The PDK used here is IHP SG13G2 with a modified .lib file: the timing, capacitance and power values were changed, while the .lef, .gds and wire RC files are unchanged. All results below are for the modified .lib, and differ from what the original PDK gives.

<file path="config.mk">
export PLATFORM = ihp-sg13g2
export DESIGN_NAME = doorlock_ctrl
export DESIGN_NICKNAME = d
export VERILOG_FILES = /design/src/rtl/doorlock_pkg.sv /design/src/rtl/doorlock_ctrl_tick_timer.sv /design/src/rtl/doorlock_ctrl.sv
export SDC_FILE = /design/constraint.sdc
export NUM_CORES = 1
export LEC_CHECK = 0
export BUFFER_PORTS_ARGS = -buffer_cell sg13g2_buf_2
export CAP_MARGIN = 30
export CORE_ASPECT_RATIO = 1.2
export CORE_MARGIN = 20
export CORE_UTILIZATION = 50
export DETAILED_ROUTE_END_ITERATION = 6
export LIB_FILES = /design/modified/sg13g2_stdcell_typ_1p20V_25C.lib
export PLACE_DENSITY = 0.69
export SLEW_MARGIN = 0
export SYNTH_ARGS = -nofsm -noshare
export SYNTH_HDL_FRONTEND = slang
export SYNTH_SLANG_ARGS = --single-unit
</file>
<file path="constraint.sdc">
create_clock -name clk_10hz_i -period 2.7 [get_ports clk_10hz_i]
set_clock_uncertainty 0.1 [all_clocks]
set_input_delay 0.27 -clock clk_10hz_i [delete_from_list [all_inputs] [get_ports clk_10hz_i]]
set_output_delay 0.27 -clock clk_10hz_i [all_outputs]
set_load 0.01 [all_outputs]
</file>
<file path="src/rtl/doorlock_pkg.sv">
// doorlock_pkg: key codes, LED status encoding and FSM states shared by the door-lock controller.
package doorlock_pkg;
   localparam logic [3:0] KEY_CLR = 4'hA;
   localparam logic [3:0] KEY_ENT = 4'hB;
   localparam logic [1:0] LED_IDLE = 2'd0;
   localparam logic [1:0] LED_OPEN = 2'd1;
   localparam logic [1:0] LED_FAIL = 2'd2;
   localparam logic [1:0] LED_LOCK = 2'd3;
   typedef enum logic [1:0] {S_ENTRY, S_OPEN, S_FAIL, S_LOCKOUT} state_t;
   function automatic logic [1:0] led_of(input state_t s);
      return s == S_OPEN ? LED_OPEN : s == S_FAIL ? LED_FAIL : s == S_LOCKOUT ? LED_LOCK : LED_IDLE;
   endfunction
endpackage

</file>
<file path="src/rtl/doorlock_ctrl_tick_timer.sv">
// tick_timer: loadable down-counter; expire pulses for the one cycle the count sits at 1.
module tick_timer #(
   parameter int W = 9
) (
   input  logic         clk,
   input  logic         rst_n,
   input  logic         load,
   input  logic [W-1:0] value,
   output logic         expire
);
   logic [W-1:0] cnt;
   always_ff @(posedge clk or negedge rst_n)
      if (!rst_n) cnt <= '0;
      else if (load) cnt <= value;
      else if (cnt != '0) cnt <= cnt - 1'b1;
   assign expire = cnt == W'(1);
endmodule

</file>
<file path="src/rtl/doorlock_ctrl.sv">
// doorlock_ctrl: keypad password entry FSM driving the unlock strobe and the LED status code.
module doorlock_ctrl
   import doorlock_pkg::*;
#(
   parameter int          PW_LEN       = 4,
   parameter logic [27:0] PASSWORD     = 28'h1234,
   parameter int          OPEN_TICKS   = 50,
   parameter int          FAIL_TICKS   = 20,
   parameter int          LOCK_TICKS   = 300,
   parameter int          MAX_FAILS    = 3,
   parameter int          IDLE_TIMEOUT = 100
) (
   input  logic       clk_10hz_i,
   input  logic       rst_i,
   input  logic       key_valid_i,
   input  logic [3:0] key_code_i,
   output logic [1:0] led_sig_o,
   output logic       unlock_o,
   output logic [2:0] digit_cnt_o,
   output logic [1:0] fail_cnt_o
);
   localparam int BW = 4 * PW_LEN;
   localparam int TW = $clog2(LOCK_TICKS + 1);
   localparam logic [2:0] PW = 3'(PW_LEN);
   localparam logic [1:0] MF = 2'(MAX_FAILS);
   state_t state, state_n;
   logic [BW-1:0] code_q, code_n;
   logic [2:0] cnt_n;
   logic [1:0] fail_n;
   logic [TW-1:0] tmr_val;
   logic tmr_ld, tmr_exp, idle_ld, idle_exp, pw_ok;
   assign pw_ok = digit_cnt_o == PW && code_q == PASSWORD[BW-1:0];
   // One timer serves OPEN/FAIL/LOCKOUT; inactivity is tracked separately so it survives across them.
   tick_timer #(.W(TW)) u_state_tmr (
      .clk(clk_10hz_i), .rst_n(rst_i), .load(tmr_ld), .value(tmr_val), .expire(tmr_exp)
   );
   tick_timer #(.W(TW)) u_idle_tmr (
      .clk(clk_10hz_i), .rst_n(rst_i), .load(idle_ld), .value(TW'(IDLE_TIMEOUT)), .expire(idle_exp)
   );
   always_comb begin
      state_n = state;
      code_n  = code_q;
      cnt_n   = digit_cnt_o;
      fail_n  = fail_cnt_o;
      tmr_ld  = 1'b0;
      tmr_val = '0;
      idle_ld = 1'b0;
      case (state)
         S_ENTRY:
            if (key_valid_i) begin
               idle_ld = 1'b1;
               if (key_code_i < KEY_CLR) begin
                  if (digit_cnt_o < PW) begin
                     code_n = BW'({code_q, key_code_i});
                     cnt_n  = digit_cnt_o + 3'd1;
                  end
               end else if (key_code_i == KEY_CLR) begin
                  code_n = '0;
                  cnt_n  = '0;
               end else if (key_code_i == KEY_ENT) begin
                  code_n = '0;
                  cnt_n  = '0;
                  tmr_ld = 1'b1;
                  if (pw_ok) begin
                     state_n = S_OPEN;
                     fail_n  = '0;
                     tmr_val = TW'(OPEN_TICKS);
                  end else begin
                     fail_n  = fail_cnt_o + 2'd1;
                     state_n = fail_n == MF ? S_LOCKOUT : S_FAIL;
                     tmr_val = fail_n == MF ? TW'(LOCK_TICKS) : TW'(FAIL_TICKS);
                  end
               end
            end else if (idle_exp && digit_cnt_o != '0) begin
               code_n = '0;
               cnt_n  = '0;
            end
         S_OPEN, S_FAIL:
            state_n = tmr_exp ? S_ENTRY : state;
         S_LOCKOUT:
            if (tmr_exp) begin
               state_n = S_ENTRY;
               fail_n  = '0;
            end
         default:
            state_n = S_ENTRY;
      endcase
   end
   always_ff @(posedge clk_10hz_i or negedge rst_i)
      if (!rst_i) begin
         state       <= S_ENTRY;
         code_q      <= '0;
         digit_cnt_o <= '0;
         fail_cnt_o  <= '0;
         led_sig_o   <= LED_IDLE;
         unlock_o    <= 1'b0;
      end else begin
         state       <= state_n;
         code_q      <= code_n;
         digit_cnt_o <= cnt_n;
         fail_cnt_o  <= fail_n;
         led_sig_o   <= led_of(state_n);
         unlock_o    <= state_n == S_OPEN;
      end
endmodule

</file>
<file path="ihp-sg13g2_excerpts/config.mk">
# From ihp-sg13g2/config.mk (excerpt)
# A value set with ?= is a default, which the design's own settings replace.
export DONT_USE_CELLS += \
sg13g2_lgcp_1 \
sg13g2_sighold \
sg13g2_slgcp_1 \
sg13g2_dfrbp_2
export IO_PLACER_V ?= Metal2
export IO_PLACER_H ?= Metal3
export MIN_ROUTING_LAYER    ?= Metal2
export MAX_ROUTING_LAYER    ?= Metal5
</file>
<file path="ihp-sg13g2_excerpts/tech.lef">
# From ihp-sg13g2/lef/sg13g2_tech.lef (excerpt)
LAYER Metal2
  TYPE ROUTING ;
  DIRECTION VERTICAL ;
  PITCH 0.48 ;
  WIDTH 0.20 ;
END Metal2
LAYER Metal3
  TYPE ROUTING ;
  DIRECTION HORIZONTAL ;
  PITCH 0.42 ;
  WIDTH 0.20 ;
END Metal3
LAYER Metal4
  TYPE ROUTING ;
  DIRECTION VERTICAL ;
  PITCH 0.48 ;
  WIDTH 0.20 ;
END Metal4
LAYER Metal5
  TYPE ROUTING ;
  DIRECTION HORIZONTAL ;
  PITCH 0.42 ;
  WIDTH 0.20 ;
END Metal5
# From ihp-sg13g2/lef/sg13g2_stdcell.lef (excerpt)
SITE CoreSite
  CLASS CORE ;
  SIZE 0.48 BY 3.78 ;
END CoreSite
</file>
<file path="ihp-sg13g2_excerpts/setRC.tcl">
# From ihp-sg13g2/setRC.tcl (excerpt)
# Resistance in kohm and capacitance in pF, per um of wire. Final timing uses extracted values instead.
set_layer_rc -layer Metal2 -resistance 2.53519E-03 -capacitance 1.69121E-04
set_layer_rc -layer Metal3 -resistance 1.54329E-03 -capacitance 1.82832E-04
set_layer_rc -layer Metal4 -resistance 6.31424E-04 -capacitance 1.66454E-04
set_layer_rc -layer Metal5 -resistance 6.84051E-04 -capacitance 8.57431E-05
set_wire_rc -signal -resistance 2.07259E-03 -capacitance 1.73072E-04
set_wire_rc -clock -resistance 2.48603E-03 -capacitance 1.44812E-04
</file>
<file path="ihp-sg13g2_excerpts/modified/cells.lib">
/* Modified .lib (not the original IHP SG13G2 values) */
/* Excerpt of the modified library that the flow read. Cells: for some kinds of gate, the type with
   the most instances after synthesis (run 1). Some cells of the worst setup path after synthesis
   (run 1) are included. Some of that path's arcs have their delay table, with only the index points
   near the path's slews and loads. Where several tables fit an arc's edges, the slowest sets its
   delay; tables that set no delay on this path are left out. The other tables are samples, cut to
   their first index points. Other cells, attributes and tables are omitted. */
/* /design/modified/sg13g2_stdcell_typ_1p20V_25C.lib (modified) */
library (sg13g2_stdcell_typ_1p20V_25C) {
  delay_model : table_lookup;
  capacitive_load_unit (1,pf);
  leakage_power_unit : "1pW";
  time_unit : "1ns";
  voltage_unit : "1V";
  nom_voltage : 1.2;
  power_lut_template (POWER_7x7ds1) {
    variable_1 : input_transition_time;
    variable_2 : total_output_net_capacitance;
  }
  lu_table_template (TIMING_DELAY_7x7ds1) {
    variable_1 : input_net_transition;
    variable_2 : total_output_net_capacitance;
  }
  power_lut_template (passive_POWER_7x1ds1) {
    variable_1 : input_transition_time;
  }
  cell (sg13g2_a21o_1) {
    area : 12.7008;
    pin (X) {
      direction : "output";
      function : "((A1*A2)+B1)";
      max_capacitance : 0.3;
      timing () {
        related_pin : "A2";
        timing_sense : positive_unate;
        timing_type : combinational;
        when : "!B1";
        cell_rise (TIMING_DELAY_7x7ds1) {
          index_1 ("0.0186, 0.0966");
          index_2 ("0.001, 0.0234");
          values ( \
            "0.106711, 0.19565", \
            "0.148568, 0.238042" \
          );
        }
      }
    }
    pin (A1) {
      direction : "input";
      capacitance : 0.00391332;
    }
    pin (A2) {
      direction : "input";
      capacitance : 0.00404257;
    }
    pin (B1) {
      direction : "input";
      capacitance : 0.00378955;
    }
  }
  cell (sg13g2_a21oi_1) {
    area : 9.072;
    cell_leakage_power : 184.308;
    pin (Y) {
      direction : "output";
      function : "!((A1*A2)+B1)";
      max_capacitance : 0.3;
      internal_power () {
        related_pin : "B1";
        rise_power (POWER_7x7ds1) {
          index_1 ("0.0186, 0.0966");
          index_2 ("0.001, 0.0234");
          values ( \
            "0.00194021, 0.00232732", \
            "0.00188878, 0.00211201" \
          );
        }
      }
    }
    pin (A1) {
      direction : "input";
      capacitance : 0.00434004;
    }
    pin (A2) {
      direction : "input";
      capacitance : 0.00439127;
    }
    pin (B1) {
      direction : "input";
      capacitance : 0.00414474;
    }
  }
  cell (sg13g2_and2_1) {
    area : 9.072;
    cell_leakage_power : 337.145;
    pin (X) {
      direction : "output";
      function : "(A*B)";
      max_capacitance : 0.3;
    }
    pin (A) {
      direction : "input";
      capacitance : 0.00325448;
    }
    pin (B) {
      direction : "input";
      capacitance : 0.00324623;
    }
  }
  cell (sg13g2_and3_1) {
    area : 12.7008;
    pin (X) {
      direction : "output";
      function : "(A*B*C)";
      max_capacitance : 0.3;
      timing () {
        related_pin : "B";
        timing_sense : positive_unate;
        timing_type : combinational;
        cell_rise (TIMING_DELAY_7x7ds1) {
          index_1 ("0.0966, 0.174");
          index_2 ("0.001, 0.0234");
          values ( \
            "0.175204, 0.278058", \
            "0.205951, 0.311052" \
          );
        }
      }
    }
    pin (A) {
      direction : "input";
      capacitance : 0.00324572;
    }
    pin (B) {
      direction : "input";
      capacitance : 0.00321844;
    }
    pin (C) {
      direction : "input";
      capacitance : 0.00322877;
    }
  }
  cell (sg13g2_buf_2) {
    area : 9.072;
    cell_leakage_power : 366.721;
    pin (X) {
      direction : "output";
      function : "A";
      max_capacitance : 0.6;
      timing () {
        related_pin : "A";
        timing_sense : positive_unate;
        timing_type : combinational;
        cell_rise (TIMING_DELAY_7x7ds1) {
          index_1 ("0.0186, 0.0966");
          index_2 ("0.001, 0.0468");
          values ( \
            "0.0678426, 0.152704", \
            "0.113145, 0.199315" \
          );
        }
      }
    }
    pin (A) {
      direction : "input";
      capacitance : 0.00285499;
    }
  }
  cell (sg13g2_dfrbpq_1) {
    area : 48.9888;
    cell_leakage_power : 872.982;
    pin (Q) {
      direction : "output";
      function : "IQ";
      max_capacitance : 0.3;
      timing () {
        related_pin : "CLK";
        timing_sense : non_unate;
        timing_type : rising_edge;
        cell_fall (TIMING_DELAY_7x7ds1) {
          index_1 ("0.0186, 0.0966");
          index_2 ("0.001, 0.0234, 0.039");
          values ( \
            "0.25457, 0.345045, 0.402156", \
            "0.316625, 0.407307, 0.464645" \
          );
        }
      }
    }
    pin (CLK) {
      direction : "input";
      capacitance : 0.00396064;
      internal_power () {
        rise_power (passive_POWER_7x1ds1) {
          index_1 ("0.0186, 0.0966, 0.174");
          values ( \
            "0.0118201, 0.0114067, 0.011435" \
          );
        }
      }
    }
    pin (D) {
      direction : "input";
      capacitance : 0.00203006;
    }
    pin (RESET_B) {
      direction : "input";
      capacitance : 0.00727392;
    }
    ff (IQ,IQN) {
      clear : "RESET_B'";
      clocked_on : "CLK";
      next_state : "D";
    }
  }
  cell (sg13g2_inv_1) {
    area : 5.4432;
    cell_leakage_power : 116.556;
    pin (Y) {
      direction : "output";
      function : "!(A)";
      max_capacitance : 0.3;
      timing () {
        related_pin : "A";
        timing_sense : negative_unate;
        timing_type : combinational;
        cell_rise (TIMING_DELAY_7x7ds1) {
          index_1 ("0.0186, 0.0966, 0.174");
          index_2 ("0.001, 0.0234");
          values ( \
            "0.0300245, 0.123949", \
            "0.0581568, 0.185973", \
            "0.0722106, 0.235104" \
          );
        }
      }
    }
    pin (A) {
      direction : "input";
      capacitance : 0.00398576;
    }
  }
  cell (sg13g2_mux2_1) {
    area : 18.144;
    cell_leakage_power : 359.655;
    pin (X) {
      direction : "output";
      function : "(!S*A0)+(S*A1)";
      max_capacitance : 0.3;
      timing () {
        related_pin : "A0";
        timing_sense : positive_unate;
        timing_type : combinational;
        cell_rise (TIMING_DELAY_7x7ds1) {
          index_1 ("0.0186, 0.0966, 0.174");
          index_2 ("0.001, 0.0234, 0.039");
          values ( \
            "0.0925374, 0.175255, 0.227248", \
            "0.134134, 0.217242, 0.269348", \
            "0.162441, 0.246594, 0.298868" \
          );
        }
      }
    }
    pin (A0) {
      direction : "input";
      capacitance : 0.00286397;
    }
    pin (A1) {
      direction : "input";
      capacitance : 0.00297115;
    }
    pin (S) {
      direction : "input";
      capacitance : 0.00520182;
    }
  }
  cell (sg13g2_nand2_1) {
    area : 7.2576;
    cell_leakage_power : 108.869;
    pin (Y) {
      direction : "output";
      function : "!(A*B)";
      max_capacitance : 0.3;
    }
    pin (A) {
      direction : "input";
      capacitance : 0.00314566;
    }
    pin (B) {
      direction : "input";
      capacitance : 0.00324615;
    }
  }
  cell (sg13g2_nand4_1) {
    area : 10.8864;
    pin (Y) {
      direction : "output";
      function : "!(A*B*C*D)";
      max_capacitance : 0.3;
      timing () {
        related_pin : "C";
        timing_sense : negative_unate;
        timing_type : combinational;
        cell_fall (TIMING_DELAY_7x7ds1) {
          index_1 ("0.0966, 0.174, 0.3294");
          index_2 ("0.001, 0.0234");
          values ( \
            "0.178228, 0.488073", \
            "0.208697, 0.532389", \
            "0.253703, 0.611985" \
          );
        }
      }
    }
    pin (A) {
      direction : "input";
      capacitance : 0.00312942;
    }
    pin (B) {
      direction : "input";
      capacitance : 0.00328127;
    }
    pin (C) {
      direction : "input";
      capacitance : 0.00330169;
    }
    pin (D) {
      direction : "input";
      capacitance : 0.00326928;
    }
  }
  cell (sg13g2_nor3_1) {
    area : 9.072;
    cell_leakage_power : 127.413;
    pin (Y) {
      direction : "output";
      function : "!(A+B+C)";
      max_capacitance : 0.3;
    }
    pin (A) {
      direction : "input";
      capacitance : 0.00325186;
    }
    pin (B) {
      direction : "input";
      capacitance : 0.00326404;
    }
    pin (C) {
      direction : "input";
      capacitance : 0.00313066;
    }
  }
  cell (sg13g2_nor4_1) {
    area : 10.8864;
    pin (Y) {
      direction : "output";
      function : "!(A+B+C+D)";
      max_capacitance : 0.3;
      timing () {
        related_pin : "A";
        timing_sense : negative_unate;
        timing_type : combinational;
        cell_rise (TIMING_DELAY_7x7ds1) {
          index_1 ("0.0966, 0.174, 0.3294");
          index_2 ("0.001, 0.0234");
          values ( \
            "0.149631, 0.433193", \
            "0.167493, 0.453661", \
            "0.191881, 0.489887" \
          );
        }
      }
    }
    pin (A) {
      direction : "input";
      capacitance : 0.00322569;
    }
    pin (B) {
      direction : "input";
      capacitance : 0.00324324;
    }
    pin (C) {
      direction : "input";
      capacitance : 0.00321012;
    }
    pin (D) {
      direction : "input";
      capacitance : 0.0030592;
    }
  }
  cell (sg13g2_o21ai_1) {
    area : 9.072;
    cell_leakage_power : 174.763;
    pin (Y) {
      direction : "output";
      function : "!((A1+A2)*B1)";
      max_capacitance : 0.3;
      timing () {
        related_pin : "A2";
        timing_sense : negative_unate;
        timing_type : combinational;
        cell_rise (TIMING_DELAY_7x7ds1) {
          index_1 ("0.0966, 0.174, 0.3294, 0.6408");
          index_2 ("0.001, 0.0234");
          values ( \
            "0.0940502, 0.269631", \
            "0.11614, 0.306871", \
            "0.148009, 0.376096", \
            "0.195044, 0.486622" \
          );
        }
      }
      internal_power () {
        related_pin : "B1";
        rise_power (POWER_7x7ds1) {
          index_1 ("0.0186, 0.0966, 0.174");
          index_2 ("0.001, 0.0234");
          values ( \
            "0.00157079, 0.00204713", \
            "0.00142854, 0.00182821", \
            "0.00156606, 0.00169404" \
          );
        }
      }
    }
    pin (A1) {
      direction : "input";
      capacitance : 0.00495618;
    }
    pin (A2) {
      direction : "input";
      capacitance : 0.00491068;
    }
    pin (B1) {
      direction : "input";
      capacitance : 0.00471816;
    }
  }
  cell (sg13g2_or4_1) {
    area : 14.5152;
    cell_leakage_power : 246.977;
    pin (X) {
      direction : "output";
      function : "(A+B+C+D)";
      max_capacitance : 0.3;
      timing () {
        related_pin : "A";
        timing_sense : positive_unate;
        timing_type : combinational;
        cell_rise (TIMING_DELAY_7x7ds1) {
          index_1 ("0.0186, 0.0966, 0.174");
          index_2 ("0.001, 0.0234, 0.039");
          values ( \
            "0.0682255, 0.138563, 0.18319", \
            "0.111736, 0.181919, 0.226561", \
            "0.141803, 0.213233, 0.257713" \
          );
        }
      }
    }
    pin (A) {
      direction : "input";
      capacitance : 0.00261373;
    }
    pin (B) {
      direction : "input";
      capacitance : 0.00252212;
    }
    pin (C) {
      direction : "input";
      capacitance : 0.00248903;
    }
    pin (D) {
      direction : "input";
      capacitance : 0.00240611;
    }
  }
}
</file>
# results with the modified .lib
# Yosys cells after proc, flatten, opt, wreduce, memory -nomap -nowiden

Index checks and enable logic that the tools add are counted.
Widths: inputs -> output; s select.

Output and inout bits: 8
Register bits: 44

Reduce and logical (&&, ||, !) cells: 13
Muxes and demuxes: 48
$add $sub $neg: 4
Magnitude comparators: 2
Equality and inequality tests: 20

Operators with widths:

| cell                 | count |
|---|---|
| $mux 9               | 11 |
| $mux 16              | 6 |
| $mux 2               | 15 |
| $eq 9x1->1 const B   | 2 |
| $mux 3               | 6 |
| $reduce_bool 9->1    | 2 |
| $sub 9x1->9 const B  | 2 |
| $eq 16x13->1 const B | 1 |
| $eq 2x2->1 const B   | 5 |
| $ne 2x2->1 const B   | 5 |
| $eq 4x4->1 const B   | 2 |
| $mux 1               | 8 |
| $pmux 2 s2           | 2 |
| $reduce_bool 2->1    | 4 |
| $reduce_and 6->1     | 1 |
| $eq 2x1->1 const B   | 2 |
| $lt 4x4->1 const B   | 1 |
| $ne 4x1->1 const B   | 1 |
| $reduce_and 4->1     | 1 |
| $add 3x1->3 const B  | 1 |
| $eq 3x3->1 const B   | 1 |
| $lt 3x3->1 const B   | 1 |
| $ne 3x2->1 const B   | 1 |
| $reduce_bool 3->1    | 1 |
| 4 further kinds      | 5 |

# Longest topological paths before layout

Gate-level depths: netlist (run 1).

Depth in word-level cells: 13
Gate-level depth with buffers: 7
Gate-level depth less buffers: 5

# By module

From an unflattened synthesis (run 1), not the netlist that was laid out.

Cells, all modules: 243
Area, all modules: 4005.6 um^2

By module, submodules not included:

| module                    | area an instance (um^2) | times used | cells each | seq. area each (um^2) |
|---|---|---|---|---|
| doorlock_ctrl             | 2071.5                  | 1          | 121        | 1175.7 |
| tick_timer at u_idle_tmr  | 1026.9                  | 1          | 68         | 440.9 |
| tick_timer at u_state_tmr | 907.1                   | 1          | 54         | 440.9 |

# Least setup slack after synthesis (run 1)

No wires, ideal clock.

Path kind: reg2reg
Start: register state[0]
End: register code_q[9]
Period minus slack after synthesis: 1.881 ns
Arrival: 1.583 ns
Buffers on the path: 2
Setup slack: 0.819 ns
Stages on the path, launching flop included: 8
Data required time: 2.402 ns
Cell sequence: dfrbpq_1 nor4_1 nand4_1 o21ai_1 and3_1 buf_2 buf_8 a21o_1

Longest elaborated chain between the ends: 2

Ends and longest elaborated chain:

| element                           | line                | source |
|---|---|---|
| start, declared                   | doorlock_ctrl.sv:26 | `state_t state, state_n;` |
| start signal, assigned            | doorlock_ctrl.sv:98 | `state <= state_n;` |
| $logic_not 2->1                   | doorlock_ctrl.sv:48 | `case (state)` |
| $reduce_and 4->1 (no source line) | -                   |  |
| end signal, assigned              | doorlock_ctrl.sv:99 | `code_q <= code_n;` |
| end, declared                     | doorlock_ctrl.sv:27 | `logic [BW-1:0] code_q, code_n;` |

Every way passes these cells.
A chain may end at the register's enable or synchronous reset.

# Use of the excerpt's cells after synthesis (run 1)

Instances and area:

| library cell                  | count | total area (um^2) |
|---|---|---|
| dfrbpq_1                      | 42    | 2057.5 |
| inv_1                         | 27    | 147.0 |
| a21oi_1                       | 26    | 235.9 |
| a21o_1                        | 19    | 241.3 |
| o21ai_1                       | 19    | 172.4 |
| nand2_1                       | 16    | 116.1 |
| nor3_1                        | 10    | 90.7 |
| and2_1                        | 8     | 72.6 |
| nor4_1                        | 6     | 65.3 |
| or4_1                         | 4     | 58.1 |
| nand4_1                       | 4     | 43.5 |
| buf_2                         | 4     | 36.3 |
| mux2_1                        | 2     | 36.3 |
| and3_1                        | 1     | 12.7 |
| types not in the excerpt (13) | 42    | 419.0 |
| all cells                     | 230   | 3804.7 |

# Slew, load and delay along the worst setup path after synthesis (run 1)

No wires, ideal clock.

Path kind: reg2reg
Launch clock arrival: 0.0000 ns

Arcs:

| library cell | arc      | edges        | input slew (ns) | output load (pF) | cell delay (ns) | arrival at the output (ns) |
|---|---|---|---|---|---|---|
| dfrbpq_1     | CLK -> Q | rise -> fall | 0.0000          | 0.0229           | 0.3283          | 0.3283 |
| nor4_1       | A -> Y   | fall -> rise | 0.1276          | 0.0034           | 0.1876          | 0.5158 |
| nand4_1      | C -> Y   | rise -> fall | 0.1332          | 0.0046           | 0.2440          | 0.7599 |
| o21ai_1      | A2 -> Y  | fall -> rise | 0.1885          | 0.0091           | 0.1892          | 0.9490 |
| and3_1       | B -> X   | rise -> rise | 0.1568          | 0.0029           | 0.2080          | 1.1570 |
| buf_2        | A -> X   | rise -> rise | 0.0465          | 0.0423           | 0.1611          | 1.3181 |
| buf_8        | A -> X   | rise -> rise | 0.1158          | 0.0409           | 0.1400          | 1.4581 |
| a21o_1       | A2 -> X  | rise -> rise | 0.0456          | 0.0020           | 0.1252          | 1.5834 |

Arrival: 1.5834 ns
Data required time: 2.4022 ns
Setup slack: 0.8188 ns

# results with the modified .lib
==> results of run 1 <==
[flip-flops by register name (all words and copies together) (netlist names)]
signal           count
fail_cnt_o           2
code_q              16
led_sig_o            1
unlock_o             1
u_idle_tmr.cnt       9
digit_cnt_o          3
state                1
u_state_tmr.cnt      9
[through the flow]
stage | util | instances | cell area (sq um) | hold slack (ns) | total power [mW]
after floorplan | - | 230 | 3800 | 0.330 | 0.846
after global placement | 0.553 | 253 | 3980 | 0.399 | 0.866
after detailed placement | 0.553 | 253 | 3980 | 0.391 | 0.866
after CTS | 0.584 | 268 | 4190 | 0.132 | 1.27
after global routing | 0.584 | 268 | 4190 | 0.127 | 1.29
final | 0.584 | 268 | 4190 | 0.139 | 1.26
[per-layer routing]
metal | wire, um | vias to the layer above | global-route usage
Metal5 | 0 | - | 0
Metal4 | 147 | 0 | 0
Metal3 | 2470 | 18 | 0.0790
Metal2 | 3180 | 697 | 0.148
Metal1 | - | 903 | -
[worst max-delay path: stages, from the launching register on]
cell and delay (ns):
dfrbpq_1 0.38, nor4_1 0.19, nand4_1 0.29, o21ai_1 0.19
buf_1 0.26, buf_1 0.30, a21oi_1 0.15, a21o_1 0.18
[kinds of logic (layout without fill, tap and decap cells)]
logic type / count (synthesis) / after routing / share of synthesized area
and+or+nand+nor: 84 / 84 / 0.210
buffers and inverters: 35 / 73 / 0.0601
DFF: 42 / 42 / 0.541
AOI/OAI and AO/OA: 67 / 67 / 0.179
muxes: 2 / 2 / 0.00954
[area by class of cell]
class	instances	area share
sequential	42	0.491
multi-input combinational	153	0.362
clock buffer	15	0.0519
inverter	27	0.0350
timing repair buffer	31	0.0601
[power breakdown]
part | total, mW | switching (mW) | internal, mW
combinational | 0.0259 | 0.0192 | 0.00662
sequential | 0.826 | 0 | 0.826
clock | 0.407 | 0.177 | 0.230
[worst min-delay path by stage]
stage / start / end / slack [ns] / cells past startpoint
CTS: key_code_i[0] / code_q[0] / 0.13 / 2
global route: key_code_i[1] / code_q[1] / 0.13 / 2
finish: key_code_i[0] / code_q[0] / 0.14 / 2
global placement: code_q[4] / code_q[8] / 0.40 / 1
detailed placement: code_q[4] / code_q[8] / 0.39 / 1
floorplan: rst_i / code_q[0] / 0.33 / 0
[cells in the final DEF (no fill, tap or decap)]
master,count
nand4_1,4
a21o_1,19
nor4_1,6
or2_1,3
nor2b_1,2
o21ai_1,19
or4_1,4
a21oi_1,26
mux2_1,2
nand2_2,1
and2_1,8
buf_4,15
dfrbpq_1,42
nand2b_1,7
nand3b_1,2
nand2_1,16
buf_2,15
nand2b_2,1
nor3_1,10
and3_1,1
and4_1,2
a22oi_1,3
nand3_1,8
inv_1,27
buf_1,16
nor4_2,1
nor2_1,8
==> metrics.cfg, run 1 <==
[outcome]
status = complete, no violations

[yosys]
yosys.area.top_type = dfrbpq_1
ys_warn_count = 1
synth.distinct_cells = 27
syn-cell-area_sq_mm = 0.00380
synth_most_common_cell = dfrbpq_1
synth.net_count = 237
netlist_instances = 230
seq_area_frac_synth = 0.541
synth_top_area_share = 0.541
yosys-top-cells-count = 42 x dfrbpq_1, 27 x inv_1, 26 x a21oi_1, 19 x a21o_1, 19 x o21ai_1
avgSynthCellArea_sq_um = 16.5
synth_area_leaders = dfrbpq_1 54%, a21o_1 6.3%, a21oi_1 6.2%
ys.flop_type = dfrbpq_1
synth_seq_cells = 42

[placement]
hpwl_um = 4450
place_congestion = 0.490
detailedPlace.worstSlack_ns = 0.506
io_buffer_count = 14

[drt]
drc_errors = 0
finalWirelength_um = 5800
wire_per_inst_um = 21.6
firstDrtPassIters = 4
via_per_inst = 6.04
ant_nets = 0
drtIter0Drc = 101
vias = 1618

[clock_tree]
cts_sinks = 42
post_cts_resized = 0
clockBufferDepth = 2
clk_pin_slew_ns = 0.06
cts_tree = built
postCtsSetupBuffers = 0
htree_levels = 3
cts-root-buf = buf_4
clkLatencyLatePin_ns = 0.30
holdBufCountCts = 0
numCtsBuffers = 9

[sta]
period_share = 0.825
fmax_ghz = 0.449
tns_ns = 0
max_slew_margin = 0.831
setup_viol = 0
slew_violations = 0
finalHoldViolCount = 0
layout_setup_ws_ns = 0.472
tightest_slew_ns = 0.424
grt_setup_unrepaired = false
drv_fanout = 0
period_needed_ns = 2.23

[floorplan]
die_y_um = 136
ios = 15
core_sq_mm = 0.00719
die_w_um = 120
tap_cells = 0
start_util = 0.530
rows = 24
design.die.area_sq_mm = 0.0162

[grt]
antenna_found_initial = 0
grt.overflow.total = 0
grt_usage = 0.0544
grt_pass1_wl_um = 9510
grt_pass1_vias = 1623
grt_max_degree = 9

[setup_path]
r2r_start = led_sig_o[1]
ff2ff_path_depth = 7
crit_type = flip-flop to flip-flop
end_kind = flip-flop
cp.required_ns = 2.72
crit_path_start_kind = flip-flop
rr_endpoint = code_q[9]
setup.worst_path.start = led_sig_o[1]
arrival_ns = 2.24
worst-path-max-fanout = 8
reg2reg_setup_slack_ns = 0.47
crit_path_end = code_q[9]

[final_layout]
seqCellArea_sq_mm = 0.00206
multi_input_comb_area_sq_mm = 0.00152
layout-drive-gt1-share = 0.123
diodes = 0
area_growth_pct = 10.2
n_fill_cell = 394
final_net_count = 271

[power]
ir_worst_vdd_v = 0.00262
p_per_area_mw_per_mm2 = 300
p_leak_nw = 310

[hold_path]
min_path_type = input pin to flip-flop

[flow_run]
maxCapViolCount = 0

Note: power is estimated with default switching activity, not from simulation.
==> run 2: changes to the inputs <==
--- a/config.mk
+++ b/config.mk
@@ -12,7 +12,7 @@
 export CORE_UTILIZATION = 50
 export DETAILED_ROUTE_END_ITERATION = 6
 export LIB_FILES = /design/modified/sg13g2_stdcell_typ_1p20V_25C.lib
-export PLACE_DENSITY = 0.69
+export PLACE_DENSITY = 0.72
 export SLEW_MARGIN = 0
 export SYNTH_ARGS = -nofsm -noshare
 export SYNTH_HDL_FRONTEND = slang
==> constraint.sdc (replaced) <==
create_clock -name clk_10hz_i -period 2.03 [get_ports clk_10hz_i]
set_clock_uncertainty 0.1 [all_clocks]
set_input_delay 0.203 -clock clk_10hz_i [delete_from_list [all_inputs] [get_ports clk_10hz_i]]
set_output_delay 0.203 -clock clk_10hz_i [all_outputs]
set_load 0.01 [all_outputs]
# results with the modified .lib
==> run 2 against run 1 <==
Compared with the run above: utilization rose by 2.3 points; clock-buffer cell count did not move; critical endpoint is now digit_cnt_o[2]; design area rose by 4.0%; register-to-register slack got worse by 0.33 ns; combinational power rose by 36%.
==> metrics.cfg, run 2 (synthesis results as in run 1) <==
[final_layout]
diodes = 0  ; unchanged
multi_input_comb_area_sq_mm = 0.00152  ; about the same
top_regs = code_q x16, u_idle_tmr.cnt x9, u_state_tmr.cnt x9  ; unchanged
fin_cells = 282  ; was 268
layout_common_cells = 42 x dfrbpq_1, 27 x inv_1, 26 x a21oi_1  ; unchanged
final_net_count = 285  ; was 271
stdcell_area_sq_mm = 0.00436  ; was 0.00419 sq mm
n_fill_cell = 379  ; was 394
utilization = 0.607  ; was 0.584
seqCellArea_sq_mm = 0.00206  ; unchanged
largest_reg_flops = 16  ; unchanged
area_growth_pct = 14.6  ; was 10.2%
layout-drive-gt1-share = 0.152  ; was 0.123
regMostFlops = code_q  ; unchanged
layout_commonest_cell = dfrbpq_1  ; unchanged

[power]
ir_worst_vdd_v = 0.00212  ; was 0.00262 V
total_power_mw = 1.67  ; was 1.26 mW
p_per_area_mw_per_mm2 = 384  ; was 300 mW/mm^2
p_leak_nw = 305  ; was 310 nW

[clock_tree]
clockBufferDepth = 2  ; unchanged
cts_tree = built  ; unchanged
numCtsBuffers = 9  ; unchanged
htree_levels = 3  ; unchanged
clk_pin_slew_ns = 0.06  ; about the same
clkLatencyLatePin_ns = 0.30  ; about the same
cts_sinks = 42  ; unchanged
holdBufCountCts = 0  ; unchanged
cts-root-buf = buf_4  ; unchanged

[drt]
wire_per_inst_um = 21.6  ; about the same
via_per_inst = 6.09  ; was 6.04
ant_nets = 0  ; unchanged
drc_errors = 0  ; unchanged
drtIter0Drc = 90  ; was 101
vias = 1717  ; was 1,618
finalWirelength_um = 6090  ; was 5800 um
firstDrtPassIters = 4  ; unchanged

[hold_path]
hold_path_depth = 2  ; unchanged
holdCritStartpoint = key_code_i[0]  ; unchanged
worstHoldEndpoint = code_q[0]  ; unchanged
min_path_type = input pin to flip-flop  ; unchanged

[setup_path]
rr_endpoint = digit_cnt_o[2]  ; was code_q[9]
r2r_start = led_sig_o[1]  ; unchanged
reg2reg_setup_slack_ns = 0.14  ; was 0.47 ns
ff2ff_path_depth = 6  ; was 7
worst-path-max-fanout = 8  ; unchanged
crit_path_start_kind = flip-flop  ; unchanged
end_kind = flip-flop  ; unchanged
cp.required_ns = 2.00  ; was 2.72 ns
crit_type = flip-flop to flip-flop  ; unchanged
arrival_ns = 1.86  ; was 2.24 ns

[sta]
tightest_slew_ns = 0.369  ; was 0.424 ns
slew_violations = 0  ; unchanged
period_needed_ns = 1.89  ; was 2.23 ns
drv_fanout = 0  ; unchanged
setup_viol = 0  ; unchanged
finalHoldViolCount = 0  ; unchanged
max_slew_margin = 0.853  ; was 0.831
fmax_ghz = 0.528  ; was 0.449 GHz
period_share = 0.932  ; was 0.825
grt_setup_unrepaired = false  ; unchanged

[floorplan]
core_sq_mm = 0.00719  ; unchanged
start_util = 0.530  ; unchanged
rows = 24  ; unchanged
die_w_um = 120  ; unchanged
design.die.area_sq_mm = 0.0162  ; unchanged
tap_cells = 0  ; unchanged
die_y_um = 136  ; unchanged
ios = 15  ; unchanged

[grt]
grt_max_degree = 9  ; unchanged
grt.overflow.total = 0  ; unchanged
grt_pass1_wl_um = 9940  ; was 9510 um
antenna_found_initial = 0  ; unchanged
grt_usage = 0.0564  ; was 0.0544
grt_pass1_vias = 1694  ; was 1,623

[placement]
place_congestion = 0.489  ; was 0.490
dp.cells = 262  ; was 253
io_buffer_count = 14  ; unchanged
placed_cell_area_sq_mm = 0.00407  ; was 0.00398 sq mm
hpwl_um = 4500  ; was 4450 um

[flow_run]
maxCapViolCount = 0  ; unchanged

[outcome]
status = complete, no violations  ; unchanged

[run 2: cell count changes in the layout (fill, tap and decap cells not counted)]
cell / before / now
and2_2: 0 / 1
buf_2: 15 / 17
buf_8: 0 / 2
and3_2: 0 / 1
and2_1: 8 / 7
buf_1: 16 / 22
buf_4: 15 / 19
and3_1: 1 / 0
[run 2: area by class of cell]
class,instances,share of cell area
Timing Repair Buffer,45,0.0961
Multi-Input combinational cell,153,0.349
Sequential cell,42,0.472
Clock buffer,15,0.0499
Inverter,27,0.0337
[run 2: repair_timing]
item | in CTS | in global routing
resized for setup | 1 | 8
setup buffers | 0 | 5
gates cloned | 0 | 0
setup endpoints to repair | 8 | 20
pin swaps | 0 | 6
[run 2: critical path, stage by stage, from the launching register on]
cell and delay (ns):
dfrbpq_1 0.31, nor4_1 0.17, nand4_1 0.31, o21ai_1 0.21
buf_4 0.21, nand3_1 0.19, a22oi_1 0.15
[run 2: worst max-delay path by stage]
stage	startpoint	to	slack, ns	cells after the start
after floorplan	state[0]	code_q[9]	0.15	7
after global placement	state[0]	code_q[10]	0.02	7
after detailed placement	led_sig_o[1]	code_q[4]	-0.01	7
after CTS	led_sig_o[1]	code_q[3]	0.01	7
after global routing	code_q[6]	u_state_tmr.cnt[3]	0.007	6
final	led_sig_o[1]	digit_cnt_o[2]	0.14	6
[run 2: power breakdown]
part           total, mW  internal, mW  switching [mW]
Sequential          1.10          1.10               0
Clock              0.540         0.306           0.234
Combinational     0.0353       0.00947          0.0258
[run 2: metrics by stage]
| step | setup TNS [ns] | hold slack [ns] | setup WS [ns] |
|---|---|---|---|
| global route | 0 | 0.0361 | 0.00747 |
| finish | 0 | 0.0631 | 0.138 |
| detailed placement | -0.0295 | 0.387 | -0.0131 |
| floorplan | 0 | 0.263 | 0.149 |
| CTS | 0 | 0.0560 | 0.0133 |
| global placement | 0 | 0.389 | 0.0240 |
[run 2: routing by layer]
metal	routed length, um	share of wire	global-route usage
Metal5	0	0	0
Metal4	131	0.022	0
Metal3	2510	0.41	0.0788
Metal2	3440	0.57	0.157
==> run 3: changes to the inputs <==
--- a/config.mk
+++ b/config.mk
@@ -11,8 +11,9 @@
 export CORE_MARGIN = 20
 export CORE_UTILIZATION = 50
 export DETAILED_ROUTE_END_ITERATION = 6
+export GPL_TIMING_DRIVEN = 0
 export LIB_FILES = /design/modified/sg13g2_stdcell_typ_1p20V_25C.lib
-export PLACE_DENSITY = 0.72
+export PLACE_DENSITY = 0.69
 export SLEW_MARGIN = 0
 export SYNTH_ARGS = -nofsm -noshare
 export SYNTH_HDL_FRONTEND = slang
==> constraint.sdc (replaced) <==
create_clock -name clk_10hz_i -period 2.28 [get_ports clk_10hz_i]
set_clock_uncertainty 0.1 [all_clocks]
set_input_delay 0.228 -clock clk_10hz_i [delete_from_list [all_inputs] [get_ports clk_10hz_i]]
set_output_delay 0.228 -clock clk_10hz_i [all_outputs]
set_load 0.01 [all_outputs]
# results with the modified .lib
==> run 3 against run 2 <==
Compared with the run above: first-iteration DRC count decreased by 7.8%; power is 10% lower; non-clock buffer count down 8; critical path depth is 3 higher; clock power fell by 9.4%; design area decreased by 1.3%; clock-buffer cell count did not move; flip-flop and latch count did not move; maximum frequency decreased by 11%; combinational power shrank 12%; largest cell class unchanged.
==> metrics.cfg, run 3 (synthesis results as in run 1) <==
[placement]
dp.cells = 256  ; was 262
detailedPlace.worstSlack_ns = -0.321  ; was -0.0131 ns
io_buffer_count = 14  ; unchanged
hpwl_um = 4660  ; was 4500 um
place_congestion = 0.490  ; was 0.489

[floorplan]
tap_cells = 0  ; unchanged
die_w_um = 120  ; unchanged
design.die.area_sq_mm = 0.0162  ; unchanged
rows = 24  ; unchanged
ios = 15  ; unchanged
core_sq_mm = 0.00719  ; unchanged
die_y_um = 136  ; unchanged
start_util = 0.530  ; unchanged

[clock_tree]
clockBufferDepth = 2  ; unchanged
cts_sinks = 42  ; unchanged
cts-root-buf = buf_4  ; unchanged
htree_levels = 3  ; unchanged
clk_pin_slew_ns = 0.06  ; about the same
numCtsBuffers = 9  ; unchanged
cts_tree = built  ; unchanged
clkLatencyLatePin_ns = 0.30  ; about the same

[setup_path]
ff2ff_path_depth = 9  ; was 6
cpMaxStageDelayCell = dfrbpq_2  ; was dfrbpq_1
rr_endpoint = code_q[6]  ; was digit_cnt_o[2]
worst-path-max-fanout = 8  ; unchanged
crit_type = flip-flop to flip-flop  ; unchanged
crit_path_start_kind = flip-flop  ; unchanged
crit_chain = nor4_2, nand4_1, o21ai_1, and3_1, buf_2, buf_8, buf_8, buf_4, a21o_1  ; was nor4_1, nand4_1, o21ai_1, buf_4, nand3_1, a22oi_1
r2r_start = state[0]  ; was led_sig_o[1]
cp.required_ns = 2.28  ; was 2.00 ns
reg2reg_setup_slack_ns = 0.14  ; about the same
end_kind = flip-flop  ; unchanged
arrival_ns = 2.14  ; was 1.86 ns
cpMostUsedCell = buf_8
slowest_delay_ns = 0.36  ; was 0.31 ns

[power]
p_clk_frac = 0.327  ; was 0.322
pwr-share-comb = 0.021  ; about the same
p_per_area_mw_per_mm2 = 348  ; was 384 mW/mm^2
p_seq_frac = 0.653  ; was 0.656
ir_worst_vdd_v = 0.00279  ; was 0.00212 V
p_leak_nw = 304  ; was 305 nW
sw_frac_of_total = 0.160  ; was 0.155
p_sw_uw = 240  ; was 260 uW
internal_power_mw = 1.26  ; was 1.41 mW

[final_layout]
layout_common_cells = 39 x dfrbpq_1, 27 x inv_1, 26 x a21oi_1  ; was 42 x dfrbpq_1, 27 x inv_1, 26 x a21oi_1
area_growth_pct = 13.2  ; was 14.6%
layout-drive-gt1-share = 0.161  ; was 0.152
diodes = 0  ; unchanged
layout_commonest_cell = dfrbpq_1  ; unchanged
utilization = 0.599  ; was 0.607
top_regs = code_q x16, u_idle_tmr.cnt x9, u_state_tmr.cnt x9  ; unchanged
final_net_count = 277  ; was 285
fin_cells = 274  ; was 282
largest_reg_flops = 16  ; unchanged
regMostFlops = code_q  ; unchanged

[sta]
period_needed_ns = 2.14  ; was 1.89 ns
tightest_slew_ns = 0.405  ; was 0.369 ns
drv_fanout = 0  ; unchanged
setup_viol = 0  ; unchanged
finalHoldViolCount = 0  ; unchanged
max_slew_margin = 0.839  ; was 0.853
tns_ns = 0  ; unchanged
slew_violations = 0  ; unchanged
period_share = 0.937  ; was 0.932
layout_setup_ws_ns = 0.143  ; was 0.138 ns
fmax_ghz = 0.468  ; was 0.528 GHz
grt_setup_unrepaired = false  ; unchanged

[drt]
via_per_inst = 6.19  ; was 6.09
drtIter0Drc = 83  ; was 90
drc_errors = 0  ; unchanged
ant_nets = 0  ; unchanged
vias = 1696  ; was 1,717
firstDrtPassIters = 4  ; unchanged
wire_per_inst_um = 23.1  ; was 21.6 um
finalWirelength_um = 6320  ; was 6090 um

[outcome]
status = complete, no violations  ; unchanged

[grt]
grt_max_degree = 9  ; unchanged
grt_pass1_vias = 1710  ; was 1,694
grt.overflow.total = 0  ; unchanged
grt_usage = 0.0593  ; was 0.0564
grt_pass1_wl_um = 10500  ; was 9940 um
antenna_found_initial = 0  ; unchanged

[hold_path]
holdCritStartpoint = key_code_i[0]  ; unchanged
worstHoldEndpoint = code_q[0]  ; unchanged
min_path_type = input pin to flip-flop  ; unchanged
hold_path_depth = 2  ; unchanged

[flow_run]
maxCapViolCount = 0  ; unchanged

## run 3: cell types whose count changed in the layout (fill, tap and decap cells not counted)
cell and change:
buf_1 -7, dfrbpq_1 -3, dfrbpq_2 +3, buf_4 -2, and2_1 +1, and2_2 -1
and3_1 +1, and3_2 -1, buf_2 +1, nor4_1 -1, nor4_2 +1
## run 3: timing repair
action	CTS	global route
hold buffers	0	0
setup buffers	1	2
gates resized for setup	5	6
endpoints found under the setup margin	10	16
pin swaps	2	6
## run 3: how the worst max path moves through the flow
stage | from | endpoint
final | state[0] | code_q[6]
after CTS | state[0] | code_q[4]
after global routing | led_sig_o[1] | code_q[7]
after floorplan | state[0] | code_q[9]
after detailed placement | led_sig_o[1] | code_q[4]
after global placement | state[0] | code_q[8]
## run 3: routing by layer
layer	track usage	wire length (um)	share of wire	vias to the layer above
Metal4	0	107	0.017	0
Metal2	0.160	3500	0.55	764
Metal5	0	0	0	-
Metal3	0.0868	2710	0.43	16
Metal1	-	-	-	916
## run 3: critical path, delay by kind of cell (launching register included)
family | cells | cell delay [ns]
AOI/OAI and AO/OA | 2 | 0.35
buffers and inverters | 4 | 0.48
DFF | 1 | 0.36
and+or+nand+nor | 3 | 0.65
## run 3: per-stage QoR
step	hold slack (ns)	area [sq um]	power [mW]
after floorplan	0.288	3800	1.00
after global placement	0.378	3930	1.02
after detailed placement	0.389	4020	1.03
after CTS	0.0878	4260	1.50
after global routing	0.0746	4310	1.53
final	0.0986	4310	1.50
## run 3: power by group through the flow
stage	registers, mW	clock network, mW	logic, mW
floorplan	0.995	0	0.00707
global placement	0.995	0	0.0277
detailed placement	0.994	0	0.0313
CTS	0.978	0.494	0.0314
global route	0.977	0.523	0.0337
finish	0.979	0.489	0.0310
## run 3: area by class of cell
class                      count  area (sq um)
multi-input combinational    153          1530
fill                         390          2880
buffer                         8          81.6
inverter                      27           147
clock buffer                  15           218
timing repair buffer          29           267
sequential                    42          2060
